===== config.mk =====
export PLATFORM = asap7
export DESIGN_NAME = alu_share_arbiter_flat
export DESIGN_NICKNAME = d
export VERILOG_FILES = /design/src/rtl/alu_share_arbiter_if.sv /design/src/rtl/alu_share_arbiter.sv /design/src/flat_wrapper.sv
export SDC_FILE = /design/constraint.sdc
export NUM_CORES = 1
export LEC_CHECK = 0
export BUFFER_PORTS_ARGS = -buffer_cell BUFx3_ASAP7_75t_R
export CAP_MARGIN = 30
export CORE_UTILIZATION = 42
export CORNER = BC
export DETAILED_ROUTE_END_ITERATION = 8
export MAX_ROUTING_LAYER = M5
export PLACE_DENSITY_LB_ADDON = 0.08
export SETUP_SLACK_MARGIN = 50.0
export SYNTH_ARGS = -nofsm -noshare
export SYNTH_HDL_FRONTEND = slang
export SYNTH_SLANG_ARGS = --single-unit

===== constraint.sdc =====
# times in ps, capacitances in fF
create_clock -name clk -period 200 [get_ports clk]
set_clock_uncertainty 20 [all_clocks]
set_input_delay 30 -clock clk [delete_from_list [all_inputs] [get_ports clk]]
set_output_delay 30 -clock clk [all_outputs]
set_load 3 [all_outputs]

===== src/rtl/alu_share_arbiter_if.sv =====
// Handshake bundle between two ALU requesters, the shared arbiter and the ALU itself.
// The requesters/ALU side is the master; the arbiter is the slave.
interface alu_share_arbiter_if #(
   parameter int DATA_W = 32,
   parameter int OP_W   = 6
);
   logic              req0_valid;
   logic              req0_ready;
   logic [DATA_W-1:0] req0_a;
   logic [DATA_W-1:0] req0_b;
   logic [OP_W-1:0]   req0_aluc;
   logic              req1_valid;
   logic              req1_ready;
   logic [DATA_W-1:0] req1_a;
   logic [DATA_W-1:0] req1_b;
   logic [OP_W-1:0]   req1_aluc;

   logic              rsp0_valid;
   logic              rsp0_ready;
   logic [DATA_W-1:0] rsp0_result;
   logic              rsp0_zero;
   logic              rsp1_valid;
   logic              rsp1_ready;
   logic [DATA_W-1:0] rsp1_result;
   logic              rsp1_zero;

   logic [DATA_W-1:0] alu_a;
   logic [DATA_W-1:0] alu_b;
   logic [OP_W-1:0]   alu_aluc;
   logic [DATA_W-1:0] alu_result;
   logic              alu_zero;

   modport master (
      output req0_valid, req0_a, req0_b, req0_aluc,
      output req1_valid, req1_a, req1_b, req1_aluc,
      output rsp0_ready, rsp1_ready,
      output alu_result, alu_zero,
      input  req0_ready, req1_ready,
      input  rsp0_valid, rsp0_result, rsp0_zero,
      input  rsp1_valid, rsp1_result, rsp1_zero,
      input  alu_a, alu_b, alu_aluc
   );

   modport slave (
      input  req0_valid, req0_a, req0_b, req0_aluc,
      input  req1_valid, req1_a, req1_b, req1_aluc,
      input  rsp0_ready, rsp1_ready,
      input  alu_result, alu_zero,
      output req0_ready, req1_ready,
      output rsp0_valid, rsp0_result, rsp0_zero,
      output rsp1_valid, rsp1_result, rsp1_zero,
      output alu_a, alu_b, alu_aluc
   );
endinterface


===== src/rtl/alu_share_arbiter.sv =====
// Round-robin arbiter sharing one combinational ALU between two requesters.
// One op in flight: IDLE (accept) -> EXEC (capture ALU output) -> RESP (hold until taken).
module alu_share_arbiter #(
   parameter int DATA_W  = 32,
   parameter int OP_W    = 6,
   parameter bit RR_INIT = 1'b0
) (
   input  logic                clk,
   input  logic                rst_n,
   input  logic                flush,
   alu_share_arbiter_if.slave  bus,
   output logic                busy
);

   typedef enum logic [1:0] {
      ST_IDLE = 2'd0,
      ST_EXEC = 2'd1,
      ST_RESP = 2'd2
   } state_t;

   state_t            state_r;
   state_t            next_state_s;
   logic              prio_r;
   logic              owner_r;
   logic [DATA_W-1:0] a_r;
   logic [DATA_W-1:0] b_r;
   logic [OP_W-1:0]   aluc_r;
   logic [DATA_W-1:0] result_r;
   logic              zero_r;

   logic              grant_s;
   logic              accept_s;
   logic              req0_ready_s;
   logic              req1_ready_s;
   logic              rsp_take_s;

   // Next-state, grant selection and request-side ready
   always_comb begin
      next_state_s = state_r;
      grant_s      = prio_r;
      accept_s     = 1'b0;
      req0_ready_s = 1'b0;
      req1_ready_s = 1'b0;
      rsp_take_s   = 1'b0;
      case (state_r)
         ST_IDLE: begin
            if (bus.req0_valid && bus.req1_valid) begin
               grant_s = prio_r;
            end else if (bus.req1_valid) begin
               grant_s = 1'b1;
            end else begin
               grant_s = 1'b0;
            end
            if (!flush && (bus.req0_valid || bus.req1_valid)) begin
               accept_s     = 1'b1;
               req0_ready_s = ~grant_s;
               req1_ready_s = grant_s;
               next_state_s = ST_EXEC;
            end else begin
               next_state_s = ST_IDLE;
            end
         end
         ST_EXEC: begin
            next_state_s = ST_RESP;
         end
         ST_RESP: begin
            // Only the owner's ready completes the response; the other port is ignored
            rsp_take_s = owner_r ? bus.rsp1_ready : bus.rsp0_ready;
            if (rsp_take_s) begin
               next_state_s = ST_IDLE;
            end else begin
               next_state_s = ST_RESP;
            end
         end
         default: begin
            next_state_s = ST_IDLE;
         end
      endcase
      if (flush) begin
         next_state_s = ST_IDLE;
      end else begin
         next_state_s = next_state_s;
      end
   end

   // State register
   always_ff @(posedge clk or negedge rst_n) begin
      if (!rst_n) begin
         state_r <= ST_IDLE;
      end else begin
         state_r <= next_state_s;
      end
   end

   // Round-robin pointer and owner move only on an accepted request
   always_ff @(posedge clk or negedge rst_n) begin
      if (!rst_n) begin
         prio_r  <= RR_INIT;
         owner_r <= 1'b0;
      end else if (accept_s) begin
         prio_r  <= ~grant_s;
         owner_r <= grant_s;
      end
   end

   // Operand/op latch; feeds the ALU so no request input reaches alu_* combinationally
   always_ff @(posedge clk or negedge rst_n) begin
      if (!rst_n) begin
         a_r    <= {DATA_W{1'b0}};
         b_r    <= {DATA_W{1'b0}};
         aluc_r <= {OP_W{1'b0}};
      end else if (accept_s) begin
         a_r    <= grant_s ? bus.req1_a    : bus.req0_a;
         b_r    <= grant_s ? bus.req1_b    : bus.req0_b;
         aluc_r <= grant_s ? bus.req1_aluc : bus.req0_aluc;
      end
   end

   // Result capture at the end of the single EXEC cycle
   always_ff @(posedge clk or negedge rst_n) begin
      if (!rst_n) begin
         result_r <= {DATA_W{1'b0}};
         zero_r   <= 1'b0;
      end else if ((state_r == ST_EXEC) && !flush) begin
         result_r <= bus.alu_result;
         zero_r   <= bus.alu_zero;
      end
   end

   // Ready is forced low while reset is held, even though IDLE grant is combinational
   assign bus.req0_ready  = req0_ready_s & rst_n;
   assign bus.req1_ready  = req1_ready_s & rst_n;

   assign bus.rsp0_valid  = (state_r == ST_RESP) && !owner_r;
   assign bus.rsp1_valid  = (state_r == ST_RESP) &&  owner_r;
   assign bus.rsp0_result = result_r;
   assign bus.rsp1_result = result_r;
   assign bus.rsp0_zero   = zero_r;
   assign bus.rsp1_zero   = zero_r;

   assign bus.alu_a    = a_r;
   assign bus.alu_b    = b_r;
   assign bus.alu_aluc = aluc_r;

   assign busy = (state_r != ST_IDLE);

endmodule


===== src/flat_wrapper.sv =====
// flat-port wrapper written by rule: the top's interface ports become plain ports
module alu_share_arbiter_flat 
#(
   parameter int DATA_W  = 32,
   parameter int OP_W    = 6,
   parameter bit RR_INIT = 1'b0
)
  (clk, rst_n, flush, busy, bus_req0_valid, bus_req0_a, bus_req0_b, bus_req0_aluc, bus_req1_valid, bus_req1_a, bus_req1_b, bus_req1_aluc, bus_rsp0_ready, bus_rsp1_ready, bus_alu_result, bus_alu_zero, bus_req0_ready, bus_req1_ready, bus_rsp0_valid, bus_rsp0_result, bus_rsp0_zero, bus_rsp1_valid, bus_rsp1_result, bus_rsp1_zero, bus_alu_a, bus_alu_b, bus_alu_aluc);
  alu_share_arbiter_if #(.DATA_W(DATA_W), .OP_W(OP_W)) bus_i ();
  input  logic clk;
  input  logic rst_n;
  input  logic flush;
  output logic busy;
  input wire logic [$bits(bus_i.req0_valid)-1:0] bus_req0_valid;
  input wire logic [$bits(bus_i.req0_a)-1:0] bus_req0_a;
  input wire logic [$bits(bus_i.req0_b)-1:0] bus_req0_b;
  input wire logic [$bits(bus_i.req0_aluc)-1:0] bus_req0_aluc;
  input wire logic [$bits(bus_i.req1_valid)-1:0] bus_req1_valid;
  input wire logic [$bits(bus_i.req1_a)-1:0] bus_req1_a;
  input wire logic [$bits(bus_i.req1_b)-1:0] bus_req1_b;
  input wire logic [$bits(bus_i.req1_aluc)-1:0] bus_req1_aluc;
  input wire logic [$bits(bus_i.rsp0_ready)-1:0] bus_rsp0_ready;
  input wire logic [$bits(bus_i.rsp1_ready)-1:0] bus_rsp1_ready;
  input wire logic [$bits(bus_i.alu_result)-1:0] bus_alu_result;
  input wire logic [$bits(bus_i.alu_zero)-1:0] bus_alu_zero;
  output wire logic [$bits(bus_i.req0_ready)-1:0] bus_req0_ready;
  output wire logic [$bits(bus_i.req1_ready)-1:0] bus_req1_ready;
  output wire logic [$bits(bus_i.rsp0_valid)-1:0] bus_rsp0_valid;
  output wire logic [$bits(bus_i.rsp0_result)-1:0] bus_rsp0_result;
  output wire logic [$bits(bus_i.rsp0_zero)-1:0] bus_rsp0_zero;
  output wire logic [$bits(bus_i.rsp1_valid)-1:0] bus_rsp1_valid;
  output wire logic [$bits(bus_i.rsp1_result)-1:0] bus_rsp1_result;
  output wire logic [$bits(bus_i.rsp1_zero)-1:0] bus_rsp1_zero;
  output wire logic [$bits(bus_i.alu_a)-1:0] bus_alu_a;
  output wire logic [$bits(bus_i.alu_b)-1:0] bus_alu_b;
  output wire logic [$bits(bus_i.alu_aluc)-1:0] bus_alu_aluc;
  assign bus_i.req0_valid = bus_req0_valid;
  assign bus_i.req0_a = bus_req0_a;
  assign bus_i.req0_b = bus_req0_b;
  assign bus_i.req0_aluc = bus_req0_aluc;
  assign bus_i.req1_valid = bus_req1_valid;
  assign bus_i.req1_a = bus_req1_a;
  assign bus_i.req1_b = bus_req1_b;
  assign bus_i.req1_aluc = bus_req1_aluc;
  assign bus_i.rsp0_ready = bus_rsp0_ready;
  assign bus_i.rsp1_ready = bus_rsp1_ready;
  assign bus_i.alu_result = bus_alu_result;
  assign bus_i.alu_zero = bus_alu_zero;
  assign bus_req0_ready = bus_i.req0_ready;
  assign bus_req1_ready = bus_i.req1_ready;
  assign bus_rsp0_valid = bus_i.rsp0_valid;
  assign bus_rsp0_result = bus_i.rsp0_result;
  assign bus_rsp0_zero = bus_i.rsp0_zero;
  assign bus_rsp1_valid = bus_i.rsp1_valid;
  assign bus_rsp1_result = bus_i.rsp1_result;
  assign bus_rsp1_zero = bus_i.rsp1_zero;
  assign bus_alu_a = bus_i.alu_a;
  assign bus_alu_b = bus_i.alu_b;
  assign bus_alu_aluc = bus_i.alu_aluc;
  alu_share_arbiter #(.DATA_W(DATA_W), .OP_W(OP_W), .RR_INIT(RR_INIT)) u_core (.clk(clk), .rst_n(rst_n), .flush(flush), .bus(bus_i), .busy(busy));
endmodule

==> key figures, run 1 <==
Run status
  • Outcome: complete, but fails checks
  • Failing checks: hold timing, setup timing

Clocking
  • # H-tree levels: 3
  • CTS tree: built
  • Clk pin slew, worst setup/hold paths: 24 ps
  • Clock tree root driver cell: BUFx4
  • Total CTS buffers: 9
  • Longest Clk Path Bufs: 2
  • Clk sinks: 107
  • Latest clock arrival within the worst-skew pair: 48 ps

Floorplan
  • # rows: 48
  • Starting Density: 42.4%
  • Chip Width: 15.0 µm
  • Core Box Area: 169 µm²
  • IO Count: 321
  • Die height: 15.0 µm
  • DIE AREA: 226 µm²

Detailed routing
  • Drt total wl: 3520 µm
  • Via/cell ratio: 6.50
  • ANT nets after route: 0
  • Starting DRT DRC Count: 321
  • Total number of vias: 9532
  • Residual DRC: 0
  • Drt wl/cell: 2.40 µm
  • Drt first pass iters: 4

STA
  • Hold Slack: -1.86 ps
  • Max Slew Vio Count: 0
  • Final Cycle Share: 119%
  • Final WS setup: -37.0 ps
  • Relative slew slack: 54.4%
  • F_max: 4220 MHz
  • Worst slew pin tran: 146 ps
  • Final setup viols: 75
  • Tmin final: 237 ps
  • RSZ-0062 raised after global routing: true
  • Final Hold Viols: 21

Placement
  • Detail Placement HPWL: 1570 µm
  • Placed Area: 104 µm²
  • Place WS: 1.93 ps
  • Port Buffer Count: 320
  • Gpl congestion: 0.633

Power
  • Peak VDD IR: 0.00841 V
  • Pwr Total: 3.74 mW
  • PwrDens: 24300 mW/mm²
  • Leakage Power: 86.8 nW

Flow run
  • Total of max-cap violations: 0

Yosys
  • Cell variety after synth: 18
  • Largest family of logic cells by synthesized area: compound AO/OA/AOI/OAI gates
  • Synthesized cell area: 71.5 µm²
  • Adder-cell share of the synthesized area: 0%
  • Post-synthesis xor/xnor area fraction: 0%
  • Simple-gate share of the synthesized area: 6.32%
  • Top cells by area, synth: DFFASRHQNx1 57%, AO222x2 17%, INVx1 6.7%
  • Syn Inst Count: 441
  • Synth Warn #: 1
  • #FFs+latches synth: 107
  • Post-synth top area share: 56.8%
  • Largest area contributor in the netlist: DFFASRHQNx1
  • Register area share after synthesis: 56.8%
  • Compound-Gate Fraction of Synth Area: 22.1%
  • Post-Syn Area per Cell: 0.162 µm²

Global routing
  • Vias in the first global route: 7484
  • Largest net degree at the start of global routing: 53
  • GRT Total Usage: 17.3%
  • Overflow after GRT: 0
  • First-pass GRT wire length: 3810 µm

Critical path
  • Worst Path Required: 150 ps
  • Critical Path Start Type: flop
  • CP max stage cell: DFFASRHQNx1
  • CP Cell Sequence: NAND2x2 > NOR2x2 > OA211x2 > AND2x4 > BUFx6f
  • Worst path arrival time: 187 ps
  • CP max stage delay: 52 ps
  • Critical path endpoint category: primary output
  • Critical path class: reg2out
  • Critical path fanouts, max: 3

Final layout
  • Post-route cell area: 154 µm²
  • Fraction of layout cells with a size suffix above 1: 73.5%
  • Final net count: 1545
  • Ant diodes: 0
  • Area added between synthesis and finish: 116%
  • Layout Utilization: 91.4%

Min path
  • Min-delay worst type: in2reg
[metal layers]
metal,global-route usage (%),part of all wire (%),wire (µm)
M2,27.9,26,928
M3,25.7,52,1810
M4,5.52,16,580
M5,6.34,5.6,196
M6,-,0,0
M7,-,0,0
[placed cells by master (no fill, tap or decap)]
| cell type | count |
|---|---|
| AND2x2 | 1 |
| AND2x4 | 2 |
| AND3x1 | 2 |
| AND3x4 | 1 |
| AND4x1 | 32 |
| AO21x1 | 33 |
| AO222x2 | 70 |
| AOI21x1 | 3 |
| BUFx12f | 16 |
| BUFx2 | 449 |
| BUFx24 | 1 |
| BUFx3 | 324 |
| BUFx4 | 10 |
| BUFx4f | 2 |
| BUFx6f | 87 |
| BUFx8 | 3 |
| DFFASRHQNx1 | 107 |
| INVx1 | 74 |
| INVx2 | 34 |
| INVx3 | 1 |
| INVx5 | 1 |
| NAND2x1 | 3 |
| NAND2x2 | 1 |
| NOR2x2 | 1 |
| OA211x2 | 1 |
| OA21x2 | 1 |
| OAI21x1 | 1 |
| OR3x1 | 1 |
| OR3x2 | 1 |
| TIEHIx1 | 107 |
[flip-flops by register name (all words and copies together), names as in the netlist]
name                    cells
u_core.bus.alu_a           32
u_core.bus.alu_b           32
u_core.bus.rsp0_result     32
u_core.bus.alu_aluc         6
u_core.state_r              2
u_core.bus.rsp0_zero        1
u_core.owner_r              1
u_core.prio_r               1
[critical path: cells and delay by family (launching register included)]
kind / cells / cell delay, ps
AO/OA/AOI/OAI: 1 / 30
buffers and inverters: 1 / 12
flip-flops: 1 / 51
AND/OR/NAND/NOR: 3 / 43
[per-stage QoR]
stage	instances	TNS, ps	hold WS (ps)
4_1_cts	1189	-1655	-27.0
5_1_grt	1466	-2343	-4.20
3_5_place_dp	914	0	12.6
2_1_floorplan	547	-248	-6.90
6_report	1466	-2093	-1.86
3_3_place_gp	914	0	12.9
[cells by family after synthesis]
kind of cell    after synthesis
buf+inv                     179
compound gates              109
flops                       107
simple gates                 45
other cells                   1
[what timing repair did]
item                                    CTS  global route
setup buffers                            41            29
endpoints found under the setup margin  248           248
resized for setup                       150            32
hold buffers                            200           245
endpoints found under the hold margin   109            77
cloned                                   18             3
pin swaps                                30            16
[path summary, 6_finish.rpt]
kind	startpoint	to	slack [ps]	depth (start not counted)
worst max-delay path	u_core.state_r[0]	bus_req0_ready	-37	5
worst min-delay path	bus_req0_a[30]	u_core.bus.alu_a[30]	-2	4
worst max register to register	u_core.state_r[0]	u_core.bus.alu_b[26]	-37	9
worst min register to register	u_core.owner_r	u_core.owner_r	27	1
max in group asynchronous	rst_n	u_core.bus.alu_a[19]	109	3
min in group asynchronous	rst_n	u_core.bus.alu_b[0]	3	4
[synthesized netlist by cell type (all sizes together)]
cell / instances
AND2: 3
AND3: 3
AND4: 32
AO21: 33
AO222: 70
AOI21: 3
BUF: 70
DFFASRHQN: 107
INV: 109
NAND2: 4
NOR2: 1
OA21: 1
OA211: 1
OAI21: 1
OR3: 2
TIEHI: 1
[final cells by class]
cell class	count	area, µm²
inverters	109	5.32
multi-input cells	154	20.6
clock buffers	15	1.66
well taps	96	2.80
flip-flops and latches	107	40.6
tie cells	107	4.68
fillers	438	14.5
clock inverters	1	0.0729
repair buffers	877	78.5
[where the power goes]
group	switching, mW	total [mW]	internal, mW
Sequential	0.105	1.10	0.998
Combinational	0.936	2.18	1.24
Clock	0.263	0.460	0.197
No activity file was read; power rests on OpenSTA's default activity.
==> run 2, diff against run 1 <==
--- a/config.mk
+++ b/config.mk
@@ -12,7 +12,6 @@
 export DETAILED_ROUTE_END_ITERATION = 8
 export MAX_ROUTING_LAYER = M5
 export PLACE_DENSITY_LB_ADDON = 0.08
-export SETUP_SLACK_MARGIN = 50.0
 export SYNTH_ARGS = -nofsm -noshare
 export SYNTH_HDL_FRONTEND = slang
 export SYNTH_SLANG_ARGS = --single-unit
==> run 2 against run 1 <==
Net effect:
- the run still ends with hold timing, setup timing unresolved
- count of clock-buffer cells in the layout is 1 lower
- clock power is 5.0% higher
- wire length is 16% lower
- combinational power is 21% lower
- non-clock buffer count is 102 lower
- global-route usage is 1.5 points lower
- via count is 9.3% lower
- register-to-register slack better by 19 ps
- largest power group unchanged
==> key figures, run 2 (synthesized netlist as in run 1, its figures left out) <==
Detailed routing
  • Starting DRT DRC Count: 261 (was 321)
  • ANT nets after route: 0 (unchanged)
  • Drt first pass iters: 4 (unchanged)
  • Via/cell ratio: 6.34 (was 6.50)
  • Drt wl/cell: 2.17 µm (was 2.40 µm)
  • Total number of vias: 8649 (was 9532)
  • Residual DRC: 0 (unchanged)
  • Drt total wl: 2970 µm (was 3520 µm)

Power
  • Internal power: 2.12 mW (was 2.44 mW)
  • Peak VDD IR: 0.00745 V (was 0.00841 V)
  • PwrDens: 23500 mW/mm² (was 24300 mW/mm²)
  • Reg power frac: 32.8% (was 29.5%)
  • Clock Power Share: 14.7% (was 12.3%)
  • P_sw: 1.16 mW (was 1.30 mW)
  • Leakage Power: 72.8 nW (was 86.8 nW)
  • Pwr Total: 3.28 mW (was 3.74 mW)
  • Comb pwr share: 52.5% (was 58.2%)
  • Sw frac: 35.3% (was 34.9%)

Run status
  • Outcome: complete, but fails checks (unchanged)
  • Failing checks: hold timing, setup timing (unchanged)

STA
  • Final setup viols: 75 (unchanged)
  • Final Cycle Share: 117% (was 119%)
  • RSZ-0062 raised after global routing: true (unchanged)
  • Final WS setup: -35.0 ps (was -37.0 ps)
  • Relative slew slack: 62.1% (was 54.4%)
  • Worst slew pin tran: 121 ps (was 146 ps)
  • Max Slew Vio Count: 0 (unchanged)
  • Hold Slack: -1.80 ps (was -1.86 ps)
  • Setup TNS: -1120 ps (was -2093 ps)
  • Tmin final: 235 ps (was 237 ps)
  • Final Hold Viols: 21 (unchanged)
  • F_max: 4260 MHz (was 4220 MHz)

Clocking
  • Longest Clk Path Bufs: 2 (unchanged)
  • Clk pin slew, worst setup/hold paths: 23 ps (was 24 ps)
  • Clock tree root driver cell: BUFx4 (unchanged)
  • # H-tree levels: 3 (unchanged)
  • Clk sinks: 107 (unchanged)
  • Total CTS buffers: 9 (unchanged)
  • Latest clock arrival within the worst-skew pair: 49 ps (was 48 ps)
  • CTS tree: built (unchanged)

Placement
  • Gpl congestion: 0.659 (was 0.633)
  • Port Buffer Count: 320 (unchanged)
  • Placed cells: 920 (was 914)
  • Detail Placement HPWL: 1630 µm (was 1570 µm)

Final layout
  • Commonest non-fill, non-tap cell in the layout: BUFx2 (unchanged)
  • Finished Layout Cells: 1364 (was 1466)
  • Layout Utilization: 82.8% (was 91.4%)
  • Fraction of layout cells with a size suffix above 1: 68.6% (was 73.5%)
  • Fill cells: 615 (was 438)
  • Commonest cells after routing, fill and taps aside: 419 x BUFx2, 336 x BUFx3, 108 x INVx1 (was 449 x BUFx2, 324 x BUFx3, 107 x DFFASRHQNx1, 107 x TIEHIx1, 87 x BUFx6f)
  • Area added between synthesis and finish: 95.4% (was 116%)
  • Multi-input logic area: 20.6 µm² (about the same)
  • Final net count: 1443 (was 1545)
  • Ant diodes: 0 (unchanged)
  • Area occupied by registers: 40.6 µm² (unchanged)

Floorplan
  • Starting Density: 42.4% (unchanged)
  • DIE AREA: 226 µm² (unchanged)
  • Die height: 15.0 µm (unchanged)
  • IO Count: 321 (unchanged)
  • Core Box Area: 169 µm² (unchanged)
  • # rows: 48 (unchanged)
  • Chip Width: 15.0 µm (unchanged)

Critical path
  • Worst flop-to-flop path startpoint: u_core.state_r[0] (unchanged)
  • Worst path arrival time: 185 ps (was 187 ps)
  • Worst Path Required: 150 ps (about the same)
  • Critical Path Start Type: flop (unchanged)
  • Critical path fanouts, max: 3 (unchanged)
  • Crit path launch: u_core.state_r[0] (unchanged)
  • Critical path class: reg2out (unchanged)
  • Critical path endpoint category: primary output (unchanged)

Flow run
  • Total of max-cap violations: 0 (unchanged)

Global routing
  • Vias in the first global route: 7073 (was 7484)
  • Overflow after GRT: 0 (unchanged)
  • Largest net degree at the start of global routing: 54 (was 53)
  • First-pass GRT wire length: 3490 µm (was 3810 µm)
  • GRT Total Usage: 15.7% (was 17.3%)

Min path
  • Min-delay worst type: in2reg (unchanged)
  • Hold_sp: bus_req0_b[20] (was bus_req0_a[30])
-- run 2: power by group through the flow --
stage / Clock (mW) / Sequential (mW) / Combinational, mW
CTS: 0.481 / 1.07 / 1.55
global route: 0.502 / 1.08 / 1.77
detailed placement: 0 / 1.09 / 1.46
floorplan: 0 / 1.08 / 0.890
finish: 0.483 / 1.08 / 1.72
global placement: 0 / 1.09 / 1.45
-- run 2: path summary, 6_finish.rpt --
| path | endpoint | slack, ps | cells after the start |
|---|---|---|---|
| setup / recovery | bus_req0_ready | -35 | 5 |
| hold / removal | u_core.bus.alu_b[20] | -2 | 4 |
| setup reg to reg | u_core.bus.alu_a[3] | -17 | 7 |
| hold reg to reg | u_core.owner_r | 28 | 1 |
| max in group asynchronous | u_core.bus.rsp0_result[30] | 108 | 4 |
| min in group asynchronous | u_core.bus.alu_b[1] | 9 | 4 |
-- run 2: layout make-up --
class | count | share of cell area, %
tie cells | 107 | 3.35
repair buffers | 775 | 46.1
clock inverters | 2 | 0.125
well taps | 96 | 2.00
multi-input cells | 154 | 14.7
clock buffers | 14 | 1.22
inverters | 109 | 3.42
flip-flops and latches | 107 | 29.0
-- run 2: worst max-delay path, cell delays in order, from the launching register on --
cell and delay (ps):
DFFASRHQNx1 51, NAND2x2 17, NOR2x2 11, OA211x2 29
AND2x4 15, BUFx6f 12
-- run 2: what timing repair did --
action | in CTS | in global routing
gates resized for setup | 8 | 33
cloned | 0 | 9
hold buffers | 189 | 228
setup endpoints to repair | 9 | 74
setup buffers | 1 | 2
pin swaps | 3 | 2
endpoints found under the hold margin | 142 | 83
-- run 2: through the flow --
stage               cell area (µm²)  worst slack [ps]
global placement                104              2.75
detailed placement              104              2.11
finish                          140             -35.0
CTS                             120             -37.3
global route                    140             -40.7
floorplan                      76.4             -12.3
-- run 2: metal layers --
layer | GRT usage (%) | part of all wire [%] | routed length (µm) | vias to the layer above
M3 | 23.2 | 51 | 1500 | 964
M5 | 6.85 | 8.0 | 237 | 0
M1 | - | - | - | 3072
M4 | 5.25 | 14 | 412 | 217
M2 | 24.5 | 27 | 814 | 4396
M6 | - | 0 | 0 | 0
M7 | - | 0 | 0 | -
==> run 3, diff against run 2 <==
==> constraint.sdc (replaced) <==
# times in ps, capacitances in fF
create_clock -name clk -period 190 [get_ports clk]
set_clock_uncertainty 20 [all_clocks]
set_input_delay 28.5 -clock clk [delete_from_list [all_inputs] [get_ports clk]]
set_output_delay 28.5 -clock clk [all_outputs]
set_load 3 [all_outputs]
==> run 3 against run 2 <==
Net effect:
- core utilization shrank 0.21 points
- sequential share of layout area grew 0.073 points
- largest cell class unchanged
- the run still ends with hold timing, setup timing unresolved
- setup slack got worse by 9.8 ps
- first-iteration DRC count rose by 33%
- clock power fell by 6.8%
- critical path type unchanged
- final cell count barely moved
- cell area fell by 0.25%
- hold slack worse by 2.3 ps
- global-route usage is 0.090 points lower
- count of clock-buffer cells in the layout is 2 lower
- non-clock buffer count is 1 higher
==> key figures, run 3 (synthesized netlist as in run 1, its figures left out) <==
Clocking
  • Longest Clk Path Bufs: 2 (unchanged)
  • Clock tree root driver cell: BUFx4 (unchanged)
  • Clk pin slew, worst setup/hold paths: 24 ps (was 23 ps)
  • # H-tree levels: 3 (unchanged)
  • CTS tree: built (unchanged)
  • Clk sinks: 107 (unchanged)
  • Latest clock arrival within the worst-skew pair: 49 ps (about the same)
  • Total CTS buffers: 9 (unchanged)

Final layout
  • Area added between synthesis and finish: 94.9% (was 95.4%)
  • Commonest non-fill, non-tap cell in the layout: BUFx2 (unchanged)
  • Post-route cell area: 139 µm² (was 140 µm²)
  • Finished Layout Cells: 1365 (was 1364)
  • Area occupied by registers: 40.6 µm² (unchanged)
  • Fill cells: 642 (was 615)
  • Multi-input logic area: 20.6 µm² (unchanged)
  • Final net count: 1444 (was 1443)
  • Ant diodes: 0 (unchanged)
  • Commonest cells after routing, fill and taps aside: 421 x BUFx2, 331 x BUFx3, 108 x INVx1 (was 419 x BUFx2, 336 x BUFx3, 108 x INVx1)
  • Fraction of layout cells with a size suffix above 1: 68.6% (about the same)

Global routing
  • First-pass GRT wire length: 3480 µm (was 3490 µm)
  • GRT M3 Usage: 22.3% (was 23.2%)
  • GRT M2 Usage: 26.0% (was 24.5%)
  • Global route hottest layer: M2 (unchanged)
  • M4 global-route usage: 4.59% (was 5.25%)
  • Largest net degree at the start of global routing: 84 (was 54)
  • Vias in the first global route: 7050 (was 7073)
  • Overflow after GRT: 0 (unchanged)
  • GRT Total Usage: 15.6% (was 15.7%)

STA
  • Max Slew Vio Count: 0 (unchanged)
  • Final Cycle Share: 124%
  • Final setup viols: 76 (was 75)
  • Final Hold Viols: 67 (was 21)
  • Tmin final: 235 ps
  • RSZ-0062 raised after global routing: true (unchanged)
  • Worst slew pin tran: 110 ps (was 121 ps)
  • Hold Slack: -4.14 ps (was -1.80 ps)
  • Final WS setup: -44.8 ps (was -35.0 ps)
  • F_max: 4260 MHz
  • Relative slew slack: 65.7% (was 62.1%)

Detailed routing
  • ANT nets after route: 0 (unchanged)
  • Starting DRT DRC Count: 347 (was 261)
  • Drt first pass iters: 4 (unchanged)
  • Residual DRC: 0 (unchanged)
  • Total number of vias: 8704 (was 8649)
  • Drt total wl: 2860 µm (was 2970 µm)
  • Drt wl/cell: 2.09 µm (was 2.17 µm)
  • Via/cell ratio: 6.38 (was 6.34)

Critical path
  • Reg2reg setup slack: -34 ps (was -17 ps)
  • Critical path class: reg2out (unchanged)
  • Critical path fanouts, max: 3 (unchanged)
  • Crit path capture: bus_req1_ready (was bus_req0_ready)
  • Crit path launch: u_core.state_r[0] (unchanged)
  • Critical Path Start Type: flop (unchanged)
  • Worst flop-to-flop path startpoint: u_core.state_r[0] (unchanged)
  • Capturing point of the worst reg2reg path: u_core.bus.alu_a[11] (was u_core.bus.alu_a[3])
  • Worst path arrival time: 186 ps (was 185 ps)
  • Worst R2R Path Depth: 7 (unchanged)
  • Worst Path Required: 142 ps (was 150 ps)
  • Critical path endpoint category: primary output (unchanged)

Run status
  • Outcome: complete, but fails checks (unchanged)
  • Failing checks: hold timing, setup timing (unchanged)

Power
  • Leakage Power: 72.3 nW (was 72.8 nW)
  • PwrDens: 24300 mW/mm² (was 23500 mW/mm²)
  • Peak VDD IR: 0.00684 V (was 0.00745 V)

Floorplan
  • Starting Density: 42.4% (unchanged)
  • Core Box Area: 169 µm² (unchanged)
  • # rows: 48 (unchanged)
  • Die height: 15.0 µm (unchanged)
  • DIE AREA: 226 µm² (unchanged)
  • IO Count: 321 (unchanged)
  • Chip Width: 15.0 µm (unchanged)

Min path
  • Hold Path Depth: 4 (unchanged)
  • Min-delay worst type: in2reg (unchanged)

Placement
  • Gpl congestion: 0.690 (was 0.659)
  • Port Buffer Count: 320 (unchanged)
  • Place WS: -8.64 ps (was 2.11 ps)
  • Detail Placement HPWL: 1630 µm (about the same)
  • Placed Area: 104 µm² (about the same)
  • Placed cells: 920 (unchanged)

Flow run
  • Total of max-cap violations: 0 (unchanged)
[run 3: cell count changes in the layout (fill, tap and decap cells not counted)]
cell     before  now
INVx4         0    1
BUFx12f      12   10
BUFx12        2    0
BUFx6f       10   14
BUFx3       336  331
BUFx2       419  421
BUFx4         9   10
INVx5         1    0
BUFx4f        0    1
INVx3         1    3
[run 3: per-layer routing]
metal  wire (µm)  up-vias
M7             0        -
M6             0        0
M5           205        0
M4           380      220
M3          1440      944
M2           837     4466
M1             -     3074
[run 3: how the worst min path moves through the flow]
stage	start	end	slack [ps]
after floorplan	rst_n	u_core.bus.alu_a[0]	-8
after global placement	rst_n	u_core.bus.rsp0_result[11]	9
after detailed placement	rst_n	u_core.bus.rsp0_result[11]	9
after CTS	rst_n	u_core.bus.rsp0_result[11]	-36
after global routing	bus_req1_b[29]	u_core.bus.alu_b[29]	-6
final	bus_req0_b[16]	u_core.bus.alu_b[16]	-4
[run 3: power breakdown]
part | total, mW | internal (mW) | leakage [nW] | switching (mW)
clock | 0.450 | 0.163 | 1.14 | 0.287
sequential | 1.13 | 1.05 | 12.2 | 0.0820
combinational | 1.80 | 0.951 | 58.9 | 0.850
[run 3: cell type report]
cell class                 count  area share (%)
clock buffer                  12           0.889
clock inverter                 4           0.220
inverter                     109            3.43
multi-input combinational    154            14.8
sequential                   107            29.1
tap                           96            2.01
tie                          107            3.36
timing repair buffer         776            46.2
[run 3: repair_timing]
| item | in CTS | in global routing |
|---|---|---|
| gates cloned | 6 | 1 |
| hold endpoints to repair | 211 | 108 |
| hold buffers | 191 | 228 |
| setup buffers | 5 | 0 |
| setup endpoints to repair | 74 | 78 |
| pin swaps | 7 | 2 |
| resized for setup | 39 | 2 |
[run 3: critical path, cell delays in order (launching register included)]
cell         delay, ps
DFFASRHQNx1         51
NAND2x2             17
NOR2x2              11
BUFx3               14
AND3x4              17
AND2x4              14
BUFx6f              12
[run 3: per-stage QoR]
stage                     setup TNS, ps  power, mW  util, %
after CTS                         -2372       3.24     72.7
after global placement             -416       2.68     61.8
final                             -1873       3.38     82.6
after global routing              -2125       3.47     82.6
after floorplan                    -948       2.08        -
after detailed placement           -409       2.69     61.8
